$ cat src/rtl/hazard_pkg.sv
// Shared types for the MIPS pipeline hazard unit: forwarding selects, shadow stage records
// and the helper that decides whether a stage's destination can create a hazard.
package hazard_pkg;

   // Widest register index the shadow records hold; narrower indices are zero-extended.
   localparam int unsigned REG_IDX_W = 8;

   typedef enum logic [1:0] {
      FWD_RF  = 2'b00,
      FWD_WB  = 2'b01,
      FWD_MEM = 2'b10
   } fwd_sel_t;

   typedef struct packed {
      logic                 valid;
      logic                 regwrite;
      logic                 memtoreg;
      logic                 uses_rs;
      logic                 uses_rt;
      logic [REG_IDX_W-1:0] rs;
      logic [REG_IDX_W-1:0] rt;
      logic [REG_IDX_W-1:0] writereg;
   } stage_info_t;

   typedef struct packed {
      logic                 valid;
      logic                 regwrite;
      logic [REG_IDX_W-1:0] writereg;
   } wb_info_t;

   function automatic logic live(input logic                 valid,
                                 input logic                 regwrite,
                                 input logic [REG_IDX_W-1:0] writereg,
                                 input logic                 r0_hardwired);
      return valid && regwrite && !(r0_hardwired && (writereg == '0));
   endfunction

endpackage

$ cat src/rtl/hazard_unit_if.sv
// Decode-stage register-use info and M-stage redirects in; stall/flush/forward selects out.
interface hazard_unit_if
   import hazard_pkg::*;
#(
   parameter int unsigned REG_ADDR_W = 5
);
   logic                  valid_d;
   logic [REG_ADDR_W-1:0] rs_d;
   logic [REG_ADDR_W-1:0] rt_d;
   logic                  uses_rs_d;
   logic                  uses_rt_d;
   logic                  regwrite_d;
   logic                  memtoreg_d;
   logic [REG_ADDR_W-1:0] writereg_d;
   logic                  pcsrc_m;
   logic                  jump_m;

   logic                  stall_f;
   logic                  stall_d;
   logic                  flush_d;
   logic                  flush_e;
   fwd_sel_t              forward_ae;
   fwd_sel_t              forward_be;

   modport master (
      output valid_d, rs_d, rt_d, uses_rs_d, uses_rt_d, regwrite_d, memtoreg_d, writereg_d,
             pcsrc_m, jump_m,
      input  stall_f, stall_d, flush_d, flush_e, forward_ae, forward_be
   );

   modport slave (
      input  valid_d, rs_d, rt_d, uses_rs_d, uses_rt_d, regwrite_d, memtoreg_d, writereg_d,
             pcsrc_m, jump_m,
      output stall_f, stall_d, flush_d, flush_e, forward_ae, forward_be
   );

endinterface

$ cat src/rtl/hazard_fwd_sel.sv
// Forwarding select for one E-stage ALU operand; the M-stage producer wins over W.
module hazard_fwd_sel
   import hazard_pkg::*;
(
   input  logic                 src_used_i,
   input  logic [REG_IDX_W-1:0] src_i,
   input  logic                 mem_live_i,
   input  logic [REG_IDX_W-1:0] mem_wr_i,
   input  logic                 wb_live_i,
   input  logic [REG_IDX_W-1:0] wb_wr_i,
   output fwd_sel_t             sel_o
);

   always_comb begin
      sel_o = FWD_RF;
      if (src_used_i && mem_live_i && (mem_wr_i == src_i)) begin
         sel_o = FWD_MEM;
      end else if (src_used_i && wb_live_i && (wb_wr_i == src_i)) begin
         sel_o = FWD_WB;
      end
   end

endmodule

$ cat src/rtl/hazard_unit.sv
// Hazard unit for the 5-stage MIPS core: shadow E/M/W register-use state, stall/flush/forward.
// HAZARD_FORWARD_EN enables forwarding with load-use stalls; otherwise every RAW stalls until W.
module hazard_unit
   import hazard_pkg::*;
#(
   parameter int unsigned REG_ADDR_W   = 5,
   parameter bit          R0_HARDWIRED = 1'b1
) (
   input logic          clk,
   input logic          reset,
   hazard_unit_if.slave hz
);

   stage_info_t e_q, e_d;
   wb_info_t    m_q, m_d, w_q, w_d;

   logic [REG_ADDR_W-1:0] rs_raw, rt_raw, wr_raw;
   logic [REG_IDX_W-1:0]  d_rs, d_rt, d_wr;

   logic e_live, m_live;
   logic rs_hit_e, rt_hit_e;
   logic hz_stall, redirect, flush_e;

   assign rs_raw = hz.rs_d;
   assign rt_raw = hz.rt_d;
   assign wr_raw = hz.writereg_d;
   assign d_rs   = REG_IDX_W'(rs_raw);
   assign d_rt   = REG_IDX_W'(rt_raw);
   assign d_wr   = REG_IDX_W'(wr_raw);

   assign e_live   = live(e_q.valid, e_q.regwrite, e_q.writereg, R0_HARDWIRED);
   assign m_live   = live(m_q.valid, m_q.regwrite, m_q.writereg, R0_HARDWIRED);
   assign rs_hit_e = hz.uses_rs_d && (d_rs == e_q.writereg);
   assign rt_hit_e = hz.uses_rt_d && (d_rt == e_q.writereg);

`ifdef HAZARD_FORWARD_EN
   logic w_live;
   assign w_live   = live(w_q.valid, w_q.regwrite, w_q.writereg, R0_HARDWIRED);
   assign hz_stall = hz.valid_d && e_live && e_q.memtoreg && (rs_hit_e || rt_hit_e);

   hazard_fwd_sel u_fwd_a (
      .src_used_i (e_q.uses_rs),
      .src_i      (e_q.rs),
      .mem_live_i (m_live),
      .mem_wr_i   (m_q.writereg),
      .wb_live_i  (w_live),
      .wb_wr_i    (w_q.writereg),
      .sel_o      (hz.forward_ae)
   );

   hazard_fwd_sel u_fwd_b (
      .src_used_i (e_q.uses_rt),
      .src_i      (e_q.rt),
      .mem_live_i (m_live),
      .mem_wr_i   (m_q.writereg),
      .wb_live_i  (w_live),
      .wb_wr_i    (w_q.writereg),
      .sel_o      (hz.forward_be)
   );
`else
   logic rs_hit_m, rt_hit_m;
   logic unused_fwd_state;
   assign rs_hit_m = hz.uses_rs_d && (d_rs == m_q.writereg);
   assign rt_hit_m = hz.uses_rt_d && (d_rt == m_q.writereg);
   // Without forwarding, a producer in E or M blocks D; once in W the regfile write-first covers it.
   assign hz_stall = hz.valid_d && ((e_live && (rs_hit_e || rt_hit_e)) ||
                                    (m_live && (rs_hit_m || rt_hit_m)));
   assign hz.forward_ae = FWD_RF;
   assign hz.forward_be = FWD_RF;
   assign unused_fwd_state = ^{e_q.memtoreg, e_q.uses_rs, e_q.uses_rt, e_q.rs, e_q.rt, w_q};
`endif

   // Redirect is masked by reset so every output reads zero while reset is held.
   assign redirect   = reset && (hz.pcsrc_m || hz.jump_m);
   assign flush_e    = hz_stall || redirect;
   assign hz.stall_f = hz_stall && !redirect;
   assign hz.stall_d = hz_stall && !redirect;
   assign hz.flush_d = redirect;
   assign hz.flush_e = flush_e;

   always_comb begin
      e_d = '0;
      if (!flush_e) begin
         e_d.valid    = hz.valid_d;
         e_d.regwrite = hz.regwrite_d;
         e_d.memtoreg = hz.memtoreg_d;
         e_d.uses_rs  = hz.uses_rs_d;
         e_d.uses_rt  = hz.uses_rt_d;
         e_d.rs       = d_rs;
         e_d.rt       = d_rt;
         e_d.writereg = d_wr;
      end
      m_d = '{valid: e_q.valid, regwrite: e_q.regwrite, writereg: e_q.writereg};
      w_d = m_q;
   end

   always_ff @(posedge clk or negedge reset) begin
      if (!reset) begin
         e_q <= '0;
         m_q <= '0;
         w_q <= '0;
      end else begin
         e_q <= e_d;
         m_q <= m_d;
         w_q <= w_d;
      end
   end

endmodule

$ cat src/flat_wrapper.sv
// flat-port wrapper written by rule: the top's interface ports become plain ports
module hazard_unit_flat import hazard_pkg::*;
#(
   parameter int unsigned REG_ADDR_W   = 5,
   parameter bit          R0_HARDWIRED = 1'b1
)
  (clk, reset, hz_valid_d, hz_rs_d, hz_rt_d, hz_uses_rs_d, hz_uses_rt_d, hz_regwrite_d, hz_memtoreg_d, hz_writereg_d, hz_pcsrc_m, hz_jump_m, hz_stall_f, hz_stall_d, hz_flush_d, hz_flush_e, hz_forward_ae, hz_forward_be);
  hazard_unit_if #(.REG_ADDR_W(REG_ADDR_W)) hz_i ();
  input logic clk;
  input logic reset;
  input wire logic [$bits(hz_i.valid_d)-1:0] hz_valid_d;
  input wire logic [$bits(hz_i.rs_d)-1:0] hz_rs_d;
  input wire logic [$bits(hz_i.rt_d)-1:0] hz_rt_d;
  input wire logic [$bits(hz_i.uses_rs_d)-1:0] hz_uses_rs_d;
  input wire logic [$bits(hz_i.uses_rt_d)-1:0] hz_uses_rt_d;
  input wire logic [$bits(hz_i.regwrite_d)-1:0] hz_regwrite_d;
  input wire logic [$bits(hz_i.memtoreg_d)-1:0] hz_memtoreg_d;
  input wire logic [$bits(hz_i.writereg_d)-1:0] hz_writereg_d;
  input wire logic [$bits(hz_i.pcsrc_m)-1:0] hz_pcsrc_m;
  input wire logic [$bits(hz_i.jump_m)-1:0] hz_jump_m;
  output wire logic [$bits(hz_i.stall_f)-1:0] hz_stall_f;
  output wire logic [$bits(hz_i.stall_d)-1:0] hz_stall_d;
  output wire logic [$bits(hz_i.flush_d)-1:0] hz_flush_d;
  output wire logic [$bits(hz_i.flush_e)-1:0] hz_flush_e;
  output wire logic [$bits(hz_i.forward_ae)-1:0] hz_forward_ae;
  output wire logic [$bits(hz_i.forward_be)-1:0] hz_forward_be;
  assign hz_i.valid_d = hz_valid_d;
  assign hz_i.rs_d = hz_rs_d;
  assign hz_i.rt_d = hz_rt_d;
  assign hz_i.uses_rs_d = hz_uses_rs_d;
  assign hz_i.uses_rt_d = hz_uses_rt_d;
  assign hz_i.regwrite_d = hz_regwrite_d;
  assign hz_i.memtoreg_d = hz_memtoreg_d;
  assign hz_i.writereg_d = hz_writereg_d;
  assign hz_i.pcsrc_m = hz_pcsrc_m;
  assign hz_i.jump_m = hz_jump_m;
  assign hz_stall_f = hz_i.stall_f;
  assign hz_stall_d = hz_i.stall_d;
  assign hz_flush_d = hz_i.flush_d;
  assign hz_flush_e = hz_i.flush_e;
  assign hz_forward_ae = hz_i.forward_ae;
  assign hz_forward_be = hz_i.forward_be;
  hazard_unit #(.REG_ADDR_W(REG_ADDR_W), .R0_HARDWIRED(R0_HARDWIRED)) u_core (.clk(clk), .reset(reset), .hz(hz_i));
endmodule
$ cat config.mk
export PLATFORM = ihp-sg13g2
export DESIGN_NAME = hazard_unit_flat
export DESIGN_NICKNAME = d
export VERILOG_FILES = /design/src/rtl/hazard_pkg.sv /design/src/rtl/hazard_unit_if.sv /design/src/rtl/hazard_fwd_sel.sv /design/src/rtl/hazard_unit.sv /design/src/flat_wrapper.sv
export SDC_FILE = /design/constraint.sdc
export NUM_CORES = 1
export LEC_CHECK = 0
export ABC_AREA = 1
export BUFFER_PORTS_ARGS = -buffer_cell sg13g2_buf_2
export CORE_AREA = 35 35 98 101
export CTS_CLUSTER_SIZE = 5
export DETAILED_ROUTE_END_ITERATION = 8
export DIE_AREA = 0 0 133 136
export GPL_TIMING_DRIVEN = 0
export PLACE_DENSITY = 0.66
export SETUP_SLACK_MARGIN = 0.2
export SLEW_MARGIN = 0
export SYNTH_ARGS = -nofsm -noshare
export SYNTH_HDL_FRONTEND = slang
export SYNTH_SLANG_ARGS = --single-unit
$ cat constraint.sdc
create_clock -name clk -period 1.9 [get_ports clk]
set_clock_uncertainty 0.15 [all_clocks]
set_input_delay 0.095 -clock clk [delete_from_list [all_inputs] [get_ports clk]]
set_output_delay 0.095 -clock clk [all_outputs]
set_load 0.03 [all_outputs]
==> results of run 1 <==
## sequential cells by signal, indices dropped and copies added, names as in the netlist
name and count:
u_core.m_q 7, u_core.e_q 7
## worst reg2reg max path, stage delays in order (launching register included)
cell	delay (ns)
sg13g2_dfrbpq_1	0.25
sg13g2_xnor2_1	0.12
sg13g2_nand2_1	0.07
sg13g2_nor2_1	0.07
sg13g2_nand2_1	0.06
sg13g2_nand2_1	0.04
sg13g2_nand2_1	0.05
sg13g2_nand2_1	0.05
sg13g2_nand2_2	0.06
sg13g2_nand2_2	0.08
sg13g2_nor2b_1	0.05
## synthesized netlist by cell type
master | count | area, µm²
sg13g2_a21oi_1 | 2 | 18.1
sg13g2_buf_1 | 5 | 36.3
sg13g2_dfrbpq_1 | 14 | 686
sg13g2_inv_1 | 5 | 27.2
sg13g2_inv_2 | 1 | 7.26
sg13g2_inv_4 | 1 | 10.9
sg13g2_nand2_1 | 23 | 167
sg13g2_nand2_2 | 2 | 21.8
sg13g2_nand3_1 | 3 | 27.2
sg13g2_nor2_1 | 15 | 109
sg13g2_nor2b_1 | 7 | 63.5
sg13g2_nor3_1 | 2 | 18.1
sg13g2_o21ai_1 | 3 | 27.2
sg13g2_tielo | 1 | 7.26
sg13g2_xnor2_1 | 5 | 72.6
sg13g2_xor2_1 | 9 | 131
## worst max path at each step
stage / endpoint / slack, ns / startpoint
final: hz_stall_f / 0.47 / u_core.e_q[4]
after global routing: hz_stall_f / 0.30 / u_core.e_q[3]
after CTS: hz_stall_f / 0.43 / u_core.e_q[4]
after detailed placement: hz_stall_f / 0.64 / u_core.e_q[4]
after global placement: hz_stall_f / 0.66 / u_core.e_q[4]
after floorplan: hz_stall_f / 0.60 / u_core.e_q[4]
## metrics by stage
step	hold WS, ns	setup slack (ns)	power, mW	cell area [µm²]	util (%)
after detailed placement	0.0453	0.638	0.509	1700	44.8
final	0.0651	0.469	0.595	1840	48.5
after CTS	0.0511	0.432	0.598	1840	48.5
after floorplan	0.0351	0.601	0.476	1450	-
after global routing	0.0707	0.302	0.619	1840	48.5
after global placement	0.0451	0.661	0.506	1690	44.4
## layout make-up
type	instances	area (µm²)
flip-flops and latches	14	686
inverters	7	45.4
repair buffers	35	365
tie cells	4	29.0
fillers	225	1960
clock buffers	3	27.2
plain buffers	5	36.3
multi-input cells	71	655
## metal layers
layer   share of wire (%)  vias up  GRT usage (%)
Metal1                  -      385              -
Metal2                 48      275           5.25
Metal3                 51        6           4.53
Metal4               0.66        0              0
Metal5                  0        -              0
## cell usage in the layout, fill, tap and decap left out
master                netlist  final
sg13g2_dlygate4sd3_1        0      7
sg13g2_nor3_1               2      2
sg13g2_nor2_1              15     15
sg13g2_nand2_2              2      2
sg13g2_nand3_1              3      3
sg13g2_inv_2                1      1
sg13g2_nand2_1             23     23
sg13g2_buf_2                0     29
sg13g2_dfrbpq_1            14     14
sg13g2_inv_1                5      5
sg13g2_xnor2_1              5      5
sg13g2_buf_1                5      7
sg13g2_o21ai_1              3      3
sg13g2_inv_4                1      1
sg13g2_nor2b_1              7      7
sg13g2_xor2_1               9      9
sg13g2_a21oi_1              2      2
sg13g2_tielo                1      4
## power by group through the flow
stage	Sequential [mW]	Clock, mW	Combinational, mW
after floorplan	0.428	0	0.0473
after global placement	0.431	0	0.0751
after detailed placement	0.431	0	0.0781
after CTS	0.424	0.0871	0.0871
after global routing	0.424	0.0982	0.0967
final	0.424	0.0832	0.0878
## kinds of logic (layout without fill, tap and decap cells)
group | Yosys count | count (layout) | share of synthesized area, %
and+or+nand+nor | 52 | 52 | 28.4
AOI/OAI and AO/OA | 5 | 5 | 3.17
xor gates and xnor gates | 14 | 14 | 14.2
DFF | 14 | 14 | 48.0
buffers and inverters | 12 | 50 | 5.71
other | 1 | 4 | 0.508
==> flow_summary.json, run 1 <==
{
  "synth-warning-count": 1,
  "worstReg2RegEnd": "u_core.e_q[1]",
  "wire_length_of_the_first_global_routing_pass_um": 4650,
  "cp.buffers_inverters": 2,
  "cts-htree-levels": 1,
  "power_switching_share_pct": 17.5,
  "timing.critical_path.max_delay_family": "simple AND/OR/NAND/NOR gates",
  "max_freq_ghz": 0.699,
  "p_int_mw": 0.491,
  "globalplace.congestion": 0.508,
  "floorplan.die.height_um": 136,
  "number_of_detailed_routing_iterations_run_before_antenna_repair": 4,
  "num_tap_cells": 0,
  "place.detailed.instances": 129,
  "drv_cap": 0,
  "post_route_cells_drive_above_1_share_pct": 23.7,
  "finalMaxSlewViolations": 0,
  "timing.final.hold_violations": 0,
  "critPathMaxStageDelay_ns": 0.25,
  "detail_route.drc_violations": 0,
  "post_cts_setup_repair_bufs": 0,
  "global_route.usage.total_pct": 2.43,
  "grt-ovfl-total": 0,
  "detailroute.via_count": 666,
  "largest_net_degree_at_the_start_of_global_routing": 9,
  "holdCritStartpoint": "hz_jump_m",
  "share_comb_of_total_power_pct": 14.7,
  "outcome": "finished, final reports clean",
  "fin_crit_sh_pct": 75.3,
  "metal3RoutedLength_um": 1630,
  "syn-cell-area_um2": 1430,
  "average_instance_area_after_synthesis_um2": 14.6,
  "maxSlewHeadroom_pct": 92.4,
  "post-dp-hpwl_um": 2720,
  "worst_hold_path.num_cells": 4,
  "clkSlewWorstSetupHoldPaths_ns": 0.07,
  "peakVddDrop_mv": 6.50,
  "synth.distinct_cells": 16,
  "ctsHoldBuffers": 7,
  "tritoncts_num_sinks": 14,
  "worst_skew_pair.late_latency_ns": 0.17,
  "crit_cells": 11,
  "r2r_slack_ns": 0.76,
  "hold_path_end": "u_core.e_q[27]",
  "syn_to_final_growth_pct": 28.9,
  "slew_at_the_pin_with_the_worst_max_slew_slack_ns": 0.191,
  "timing.final.setup_violations": 0,
  "setup-tns-final_ns": 0,
  "timing.setup.critical_path_class": "reg2out",
  "sequentialPowerShare_pct": 71.3,
  "r2r-start": "u_core.e_q[4]",
  "worstPathRequired_ns": 1.65,
  "first_global_vias": 684,
  "coreArea_um2": 3800,
  "ys_ff_latch": 14,
  "antenna_left": 0,
  "synthCells": 98,
  "clock-root-buffer": "sg13g2_buf_2",
  "buffer_ports.inserted": 26,
  "cts-buffers-inserted": 3,
  "grt_antenna_before_repair": 0,
  "drt_wl_total_um": 3160,
  "final_cell_count_no_fill": 139,
  "placementRows": 16,
  "drt_iter0_markers": 18,
  "pwr_density_cell_nw_per_um2": 323,
  "sequential_cell_area_fraction_in_the_yosys_report_pct": 48.0,
  "initial_utilization_pct": 37.6,
  "pin_count": 32,
  "number_of_max_fanout_violations_in_the_final_report": 0,
  "crit_path_cell_trace": "xnor2_1 -> nand2_1 -> nor2_1 -> nand2_1 -> nand2_1 -> nand2_1 -> nand2_1 -> nand2_2 -> nor2_1 -> buf_1 -> buf_2",
  "wire_length_on_metal2_um": 1510,
  "nets_finish": 165,
  "post_drt_via_cell_ratio": 4.79,
  "postCtsResizedCells": 0,
  "timing.critical_path.arrival_ns": 1.19,
  "p_leak_nw": 134,
  "tritoncts_clock_tree": "done",
  "rsz_0062_raised_after_global_routing": "no",
  "routed_wire_length_per_instance_um": 22.8,
  "cp-start-kind": "flop",
  "antenna_cells_inserted": 0,
  "cell_occurring_most_often_along_the_worst_timing_path": "sg13g2_nand2_1",
  "final.min_clock_period_ns": 1.43,
  "power.share.clock_pct": 14.0,
  "metal4RoutedLength_um": 21,
  "endpoint_kind": "primary output",
  "holdCritPathClass": "in2reg",
  "reg2reg_depth": 10,
  "p_switching_mw": 0.104,
  "clockBufferDepth": 2,
  "critical_path.max_fanout": 4,
  "die-area_um2": 18100,
  "timing.critical_path.slowest_stage_cell": "sg13g2_dfrbpq_1",
  "die_x_um": 133
}
Power figures use the tool's default switching activity.
==> run 2: changes to the inputs <==
==> constraint.sdc (replaced) <==
create_clock -name clk -period 1.5 [get_ports clk]
set_clock_uncertainty 0.15 [all_clocks]
set_input_delay 0.075 -clock clk [delete_from_list [all_inputs] [get_ports clk]]
set_output_delay 0.075 -clock clk [all_outputs]
set_load 0.03 [all_outputs]
==> flow_summary.json, run 2 (synthesis gave the netlist of run 1 again) <==
{
  "outcome": "finished, final reports clean",
  "num_tap_cells": 0,
  "globalplace.congestion": 0.508,
  "most_frequent_standard_cell_in_the_layout_excluding_fill_and_tap_cells": "sg13g2_buf_2",
  "p_leak_nw": 127,
  "floorplan.die.height_um": 136,
  "r2r_slack_ns": 0.31,
  "nets_finish": 173,
  "placementRows": 16,
  "reg_top3": "u_core.e_q x7, u_core.m_q x7",
  "metal3RoutedLength_um": 1680,
  "final.min_clock_period_ns": 1.37,
  "placed_instance_area_um2": 1700,
  "crit_path_cell_trace": "xnor2_1 -> nand2_1 -> nor2_2 -> nand2_2 -> nand2_2 -> nand2_2 -> nand2_2 -> nand2_2 -> nor2_2 -> buf_2 -> buf_8",
  "antenna_left": 0,
  "largest_net_degree_at_the_start_of_global_routing": 9,
  "reg2reg_depth": 11,
  "number_of_detailed_routing_iterations_run_before_antenna_repair": 4,
  "syn_to_final_growth_pct": 40.5,
  "post-layout-total-power_mw": 0.775,
  "post_route_cells_drive_above_1_share_pct": 38.8,
  "detail_route.drc_violations": 0,
  "antenna_cells_inserted": 0,
  "coreArea_um2": 3800,
  "final_core_utilization_pct": 52.8,
  "holdCritPathClass": "reg2reg",
  "timing.setup.critical_path_class": "reg2out",
  "worst_skew_pair.late_latency_ns": 0.17,
  "timing.final.hold_violations": 0,
  "place.detailed.instances": 129,
  "wire_length_of_the_first_global_routing_pass_um": 4910,
  "clkSlewWorstSetupHoldPaths_ns": 0.07,
  "initial_utilization_pct": 37.6,
  "place_worst_setup_slack_ns": 0.258,
  "worst_hold_path.num_cells": 0,
  "routed_wire_length_per_instance_um": 23.3,
  "metal4RoutedLength_um": 35,
  "rsz_0062_raised_after_global_routing": "yes",
  "final_design_area_no_fill_um2": 2010,
  "timing.critical_path.max_delay_family": "simple AND/OR/NAND/NOR gates",
  "critPathMaxStageDelay_ns": 0.22,
  "final_cell_mix": "29 x sg13g2_buf_2, 15 x sg13g2_nand2_1, 12 x sg13g2_nor2_1, 12 x sg13g2_buf_1",
  "cts-htree-levels": 1,
  "cp.buffers_inverters": 2,
  "finalMaxSlewViolations": 0,
  "peakVddDrop_mv": 6.04,
  "cp-start-kind": "flop",
  "global_route.usage.total_pct": 2.57,
  "drt_wl_total_um": 3420,
  "max_freq_ghz": 0.730,
  "wire_length_on_metal2_um": 1700,
  "buffer_ports.inserted": 26,
  "worstPathRequired_ns": 1.27,
  "clock-root-buffer": "sg13g2_buf_2",
  "holdWs_ns": 0.0661,
  "die_x_um": 133,
  "endpoint_kind": "primary output",
  "post-dp-hpwl_um": 2720,
  "timing.critical_path.arrival_ns": 1.15,
  "die-area_um2": 18100,
  "drt_iter0_markers": 20,
  "hold_path_end": "u_core.m_q[9]",
  "holdCritStartpoint": "u_core.e_q[28]",
  "r2r-start": "u_core.e_q[4]",
  "pin_count": 32,
  "pwr_density_cell_nw_per_um2": 386,
  "first_global_vias": 708,
  "drv_cap": 0,
  "critical_path.max_fanout": 4,
  "grt-ovfl-total": 0,
  "setup-tns-final_ns": 0,
  "tritoncts_clock_tree": "done",
  "grt_antenna_before_repair": 0,
  "nFillCells": 218,
  "number_of_max_fanout_violations_in_the_final_report": 0,
  "timing.final.setup_violations": 0,
  "cell_occurring_most_often_along_the_worst_timing_path": "sg13g2_nand2_2",
  "fin_ws_ns": 0.130,
  "detailroute.via_count": 721,
  "cts-buffers-inserted": 3,
  "clockBufferDepth": 2,
  "worstReg2RegEnd": "u_core.e_q[1]",
  "fin_crit_sh_pct": 91.3,
  "timing.critical_path.slowest_stage_cell": "sg13g2_dfrbpq_2",
  "slew_at_the_pin_with_the_worst_max_slew_slack_ns": 0.199,
  "final_cell_count_no_fill": 147,
  "maxSlewHeadroom_pct": 92.1,
  "tritoncts_num_sinks": 14,
  "post_drt_via_cell_ratio": 4.90
}
run 2: cell types whose count changed in the layout (fill, tap and decap cells not counted), sizes merged:
| cell | before | now |
|---|---|---|
| buf | 36 | 44 |
run 2: final cells by class:
type | instances | area [µm²] | share of cell area [%]
sequential | 14 | 704 | 35.0
inverter | 7 | 45.4 | 2.26
multi-input combinational | 71 | 695 | 34.6
timing repair buffer | 43 | 470 | 23.4
clock buffer | 3 | 27.2 | 1.36
buffer | 5 | 38.1 | 1.90
tie | 4 | 29.0 | 1.45
run 2: report_power, final:
group	switching [mW]	internal, mW
Clock	0.0655	0.0401
Sequential	0.0134	0.530
Combinational	0.0600	0.0665
Total	0.139	0.636
run 2: how the worst max path moves through the flow:
| stage | from | end | slack, ns | cells past startpoint |
|---|---|---|---|---|
| 5_1_grt | u_core.e_q[3] | hz_stall_d | 0.02 | 12 |
| 2_1_floorplan | u_core.e_q[4] | hz_stall_f | 0.22 | 10 |
| 3_3_place_gp | u_core.e_q[4] | hz_stall_f | 0.28 | 11 |
| 3_5_place_dp | u_core.e_q[4] | hz_stall_f | 0.26 | 11 |
| 4_1_cts | u_core.e_q[4] | hz_stall_d | 0.15 | 11 |
| 6_report | u_core.e_q[4] | hz_stall_d | 0.13 | 11 |
run 2: layer usage:
layer / part of all wire [%] / vias to the layer above / track usage [%]
Metal1: - / 400 / -
Metal2: 50 / 313 / 5.68
Metal3: 49 / 8 / 4.69
Metal4: 1.0 / 0 / 0
Metal5: 0 / - / 0
run 2: repair_timing:
| action | in CTS | in global routing |
|---|---|---|
| gates resized for setup | 17 | 12 |
| endpoints found under the hold margin | 7 | 0 |
| hold buffers | 7 | 0 |
| setup endpoints to repair | 3 | 10 |
| setup buffers | 3 | 5 |
| pin swaps | 2 | 12 |
==> run 3: changes to the inputs <==
--- a/config.mk
+++ b/config.mk
@@ -5,14 +5,13 @@
 export SDC_FILE = /design/constraint.sdc
 export NUM_CORES = 1
 export LEC_CHECK = 0
-export ABC_AREA = 1
 export BUFFER_PORTS_ARGS = -buffer_cell sg13g2_buf_2
 export CORE_AREA = 35 35 98 101
 export CTS_CLUSTER_SIZE = 5
 export DETAILED_ROUTE_END_ITERATION = 8
 export DIE_AREA = 0 0 133 136
 export GPL_TIMING_DRIVEN = 0
-export PLACE_DENSITY = 0.66
+export PLACE_DENSITY = 0.65
 export SETUP_SLACK_MARGIN = 0.2
 export SLEW_MARGIN = 0
 export SYNTH_ARGS = -nofsm -noshare
==> flow_summary.json, run 3 <==
{
  "outcome": "complete, but fails checks",
  "violations": "setup timing",
  "cp-start-kind": "flop",
  "timing.final.setup_violations": 2,
  "drv_cap": 0,
  "holdWs_ns": 0.0263,
  "clockBufferDepth": 2,
  "critical_path.max_fanout": 8,
  "final_design_area_no_fill_um2": 1980,
  "num_tap_cells": 0,
  "timing.critical_path.max_delay_family": "buffers and inverters",
  "timing.final.hold_violations": 0,
  "drt_iter0_markers": 13,
  "global_route.usage.total_pct": 2.66,
  "worst_hold_path.num_cells": 4,
  "average_instance_area_after_synthesis_um2": 20.0,
  "dominant_combinational_cell_family_by_area_after_synthesis": "simple AND/OR/NAND/NOR gates",
  "cell_occurring_most_often_along_the_worst_timing_path": "sg13g2_buf_8",
  "timing.critical_path.slowest_stage_cell": "sg13g2_dfrbpq_2",
  "synth_flop_cell": "sg13g2_dfrbpq_1",
  "grt_util_metal2_pct": 5.76,
  "globalplace.congestion": 0.524,
  "finalMaxSlewViolations": 0,
  "cts-htree-levels": 1,
  "synth-warning-count": 1,
  "initial_utilization_pct": 36.8,
  "sequentialPowerShare_pct": 70.8,
  "syn_to_final_growth_pct": 41.1,
  "final.min_clock_period_ns": 1.53,
  "post_synthesis_cell_type_with_the_largest_combined_area": "sg13g2_dfrbpq_1",
  "antenna_left": 0,
  "rsz_0062_raised_after_global_routing": "yes",
  "synth_commonest_cells": "16 x sg13g2_xor2_1, 14 x sg13g2_dfrbpq_1, 7 x sg13g2_and4_1",
  "worst_skew_pair.late_latency_ns": 0.17,
  "r2r_slack_ns": 0.26,
  "power.share.clock_pct": 13.7,
  "die-area_um2": 18100,
  "clock-root-buffer": "sg13g2_buf_2",
  "yosys.area_share.xor_xnor_pct": 20.7,
  "critPathMaxStageDelay_ns": 0.22,
  "placed_instance_area_um2": 1700,
  "final_core_utilization_pct": 52.0,
  "reg2reg_depth": 7,
  "timing.setup.critical_path_class": "reg2out",
  "coreArea_um2": 3800,
  "max_freq_ghz": 0.654,
  "endpoint_kind": "primary output",
  "cp.buffers_inverters": 4,
  "post-dp-hpwl_um": 2790,
  "most_frequent_standard_cell_in_the_layout_excluding_fill_and_tap_cells": "sg13g2_buf_2",
  "routed_wire_length_per_instance_um": 28.9,
  "sequential_cell_area_fraction_in_the_yosys_report_pct": 49.0,
  "cts-buffers-inserted": 3,
  "cp-endpoint": "hz_stall_d",
  "syn-cell-area_um2": 1400,
  "basic_gate_share_of_the_synthesized_area_counting_and_or_nand_and_nor_cells_pct": 21.1,
  "ys_ff_latch": 14,
  "pwr_density_cell_nw_per_um2": 387,
  "slew_at_the_pin_with_the_worst_max_slew_slack_ns": 0.196,
  "setup-tns-final_ns": -0.0519,
  "worstReg2RegEnd": "u_core.e_q[2]",
  "synth_top_cell_area_share_pct": 49.0,
  "tritoncts_num_sinks": 14,
  "critPathLaunch": "u_core.m_q[4]",
  "fin_ws_ns": -0.0290,
  "holdCritPathClass": "in2reg",
  "grt-ovfl-total": 0,
  "clkSlewWorstSetupHoldPaths_ns": 0.07,
  "reg_top3": "u_core.e_q x7, u_core.m_q x7",
  "grtUsagemetal4_pct": 0,
  "first_global_vias": 707,
  "share_comb_of_total_power_pct": 15.5,
  "post_route_cells_drive_above_1_share_pct": 42.0,
  "fin_crit_sh_pct": 102,
  "detail_route.drc_violations": 0,
  "synth_top_cells_by_area": "sg13g2_dfrbpq_1 49%, sg13g2_xor2_1 17%, sg13g2_and4_1 7.3%",
  "buffer_ports.inserted": 26,
  "r2r-start": "u_core.m_q[4]",
  "grt_antenna_before_repair": 0,
  "maxSlewHeadroom_pct": 92.2,
  "number_of_detailed_routing_iterations_run_before_antenna_repair": 4,
  "crit_cells": 9,
  "worstPathRequired_ns": 1.27,
  "post-layout-total-power_mw": 0.765,
  "pin_count": 32,
  "timing.critical_path.arrival_ns": 1.30,
  "p_int_mw": 0.633,
  "p_switching_mw": 0.132,
  "post_drt_via_cell_ratio": 5.39,
  "nets_finish": 145,
  "number_of_max_fanout_violations_in_the_final_report": 0,
  "synth_compound_area_share_pct": 3.11,
  "wire_length_of_the_first_global_routing_pass_um": 5060,
  "crit_path_cell_trace": "xor2_1 -> nor4_2 -> nand3_1 -> a21o_1 -> buf_4 -> buf_8 -> a21oi_2 -> buf_2 -> buf_8",
  "peakVddDrop_mv": 15.5,
  "antenna_cells_inserted": 0,
  "synth_most_common_cell": "sg13g2_xor2_1",
  "p_leak_nw": 128,
  "tritoncts_clock_tree": "done",
  "detailroute.via_count": 642,
  "drt_wl_total_um": 3440,
  "synth.distinct_cells": 16,
  "largest_net_degree_at_the_start_of_global_routing": 9,
  "final_cell_mix": "29 x sg13g2_buf_2, 16 x sg13g2_xor2_1, 11 x sg13g2_buf_1",
  "grt_most_used_layer": "Metal2",
  "placementRows": 16,
  "floorplan.die.height_um": 136,
  "synthCells": 70,
  "power_switching_share_pct": 17.3,
  "die_x_um": 133,
  "post_synthesis_mux_area_share_pct": 0,
  "grt_use_metal3_pct": 4.96
}
[run 3: cell count changes in the layout (fill, tap and decap cells not counted), moves of 3 or more]
| cell | before | now |
|---|---|---|
| sg13g2_nor2_1 | 12 | 0 |
| sg13g2_inv_1 | 5 | 1 |
| sg13g2_nor2_2 | 3 | 0 |
| sg13g2_nand2_1 | 15 | 0 |
| sg13g2_nor2b_1 | 7 | 0 |
| sg13g2_and4_1 | 0 | 7 |
| sg13g2_xor2_1 | 9 | 16 |
| sg13g2_nor4_2 | 0 | 5 |
| sg13g2_buf_4 | 0 | 3 |
| sg13g2_nand2_2 | 10 | 0 |
[run 3: layout make-up]
type,count,area (µm²)
tie cells,4,29.0
fillers,218,1830
multi-input cells,46,646
repair buffers,43,494
inverters,1,5.44
plain buffers,8,74.4
clock buffers,3,27.2
flip-flops and latches,14,700
[run 3: power by group through the flow]
| stage | Combinational (mW) | Sequential [mW] | Clock (mW) |
|---|---|---|---|
| floorplan | 0.0593 | 0.542 | 0 |
| CTS | 0.116 | 0.541 | 0.108 |
| finish | 0.119 | 0.542 | 0.105 |
| global placement | 0.0943 | 0.546 | 0 |
| global route | 0.128 | 0.542 | 0.119 |
| detailed placement | 0.0989 | 0.546 | 0 |
[run 3: per-stage QoR]
| step | worst slack (ns) | std cells |
|---|---|---|
| global route | -0.147 | 119 |
| global placement | 0.178 | 99 |
| CTS | -0.0254 | 119 |
| detailed placement | 0.0180 | 104 |
| floorplan | 0.210 | 73 |
| finish | -0.0290 | 119 |
[run 3: logic make-up after synthesis]
kind of cell	after synthesis
xor+xnor	20
compound gates	4
other cells	1
flops	14
buf+inv	9
simple gates	22
[run 3: how the worst min path moves through the flow]
stage	startpoint	end	slack [ns]
floorplan	reset	u_core.e_q[0]	0.02
global placement	u_core.e_q[28]	u_core.m_q[9]	0.05
detailed placement	u_core.e_q[28]	u_core.m_q[9]	0.05
CTS	hz_jump_m	u_core.e_q[28]	0.01
global route	hz_jump_m	u_core.e_q[28]	0.02
finish	hz_jump_m	u_core.e_q[28]	0.03
[run 3: worst reg2reg max path, delay by kind of cell, from the launching register on]
| kind | cells | stage delay, ns |
|---|---|---|
| AND/OR/NAND/NOR | 3 | 0.33 |
| flip-flops | 1 | 0.22 |
| buffers and inverters | 2 | 0.17 |
| AO/OA/AOI/OAI | 1 | 0.15 |
| XOR/XNOR | 1 | 0.12 |
[run 3: what timing repair did]
action / 4_1_cts / 5_1_grt
setup buffers: 5 / 0
hold buffers: 7 / 0
hold endpoints to repair: 7 / 0
pin swaps: 8 / 3
endpoints found under the setup margin: 9 / 9
resized for setup: 21 / 1
[run 3: routing by layer]
| metal | vias up | routed length (µm) |
|---|---|---|
| Metal1 | 348 | - |
| Metal2 | 278 | 1520 |
| Metal3 | 16 | 1860 |
| Metal4 | 0 | 64 |
| Metal5 | - | 0 |
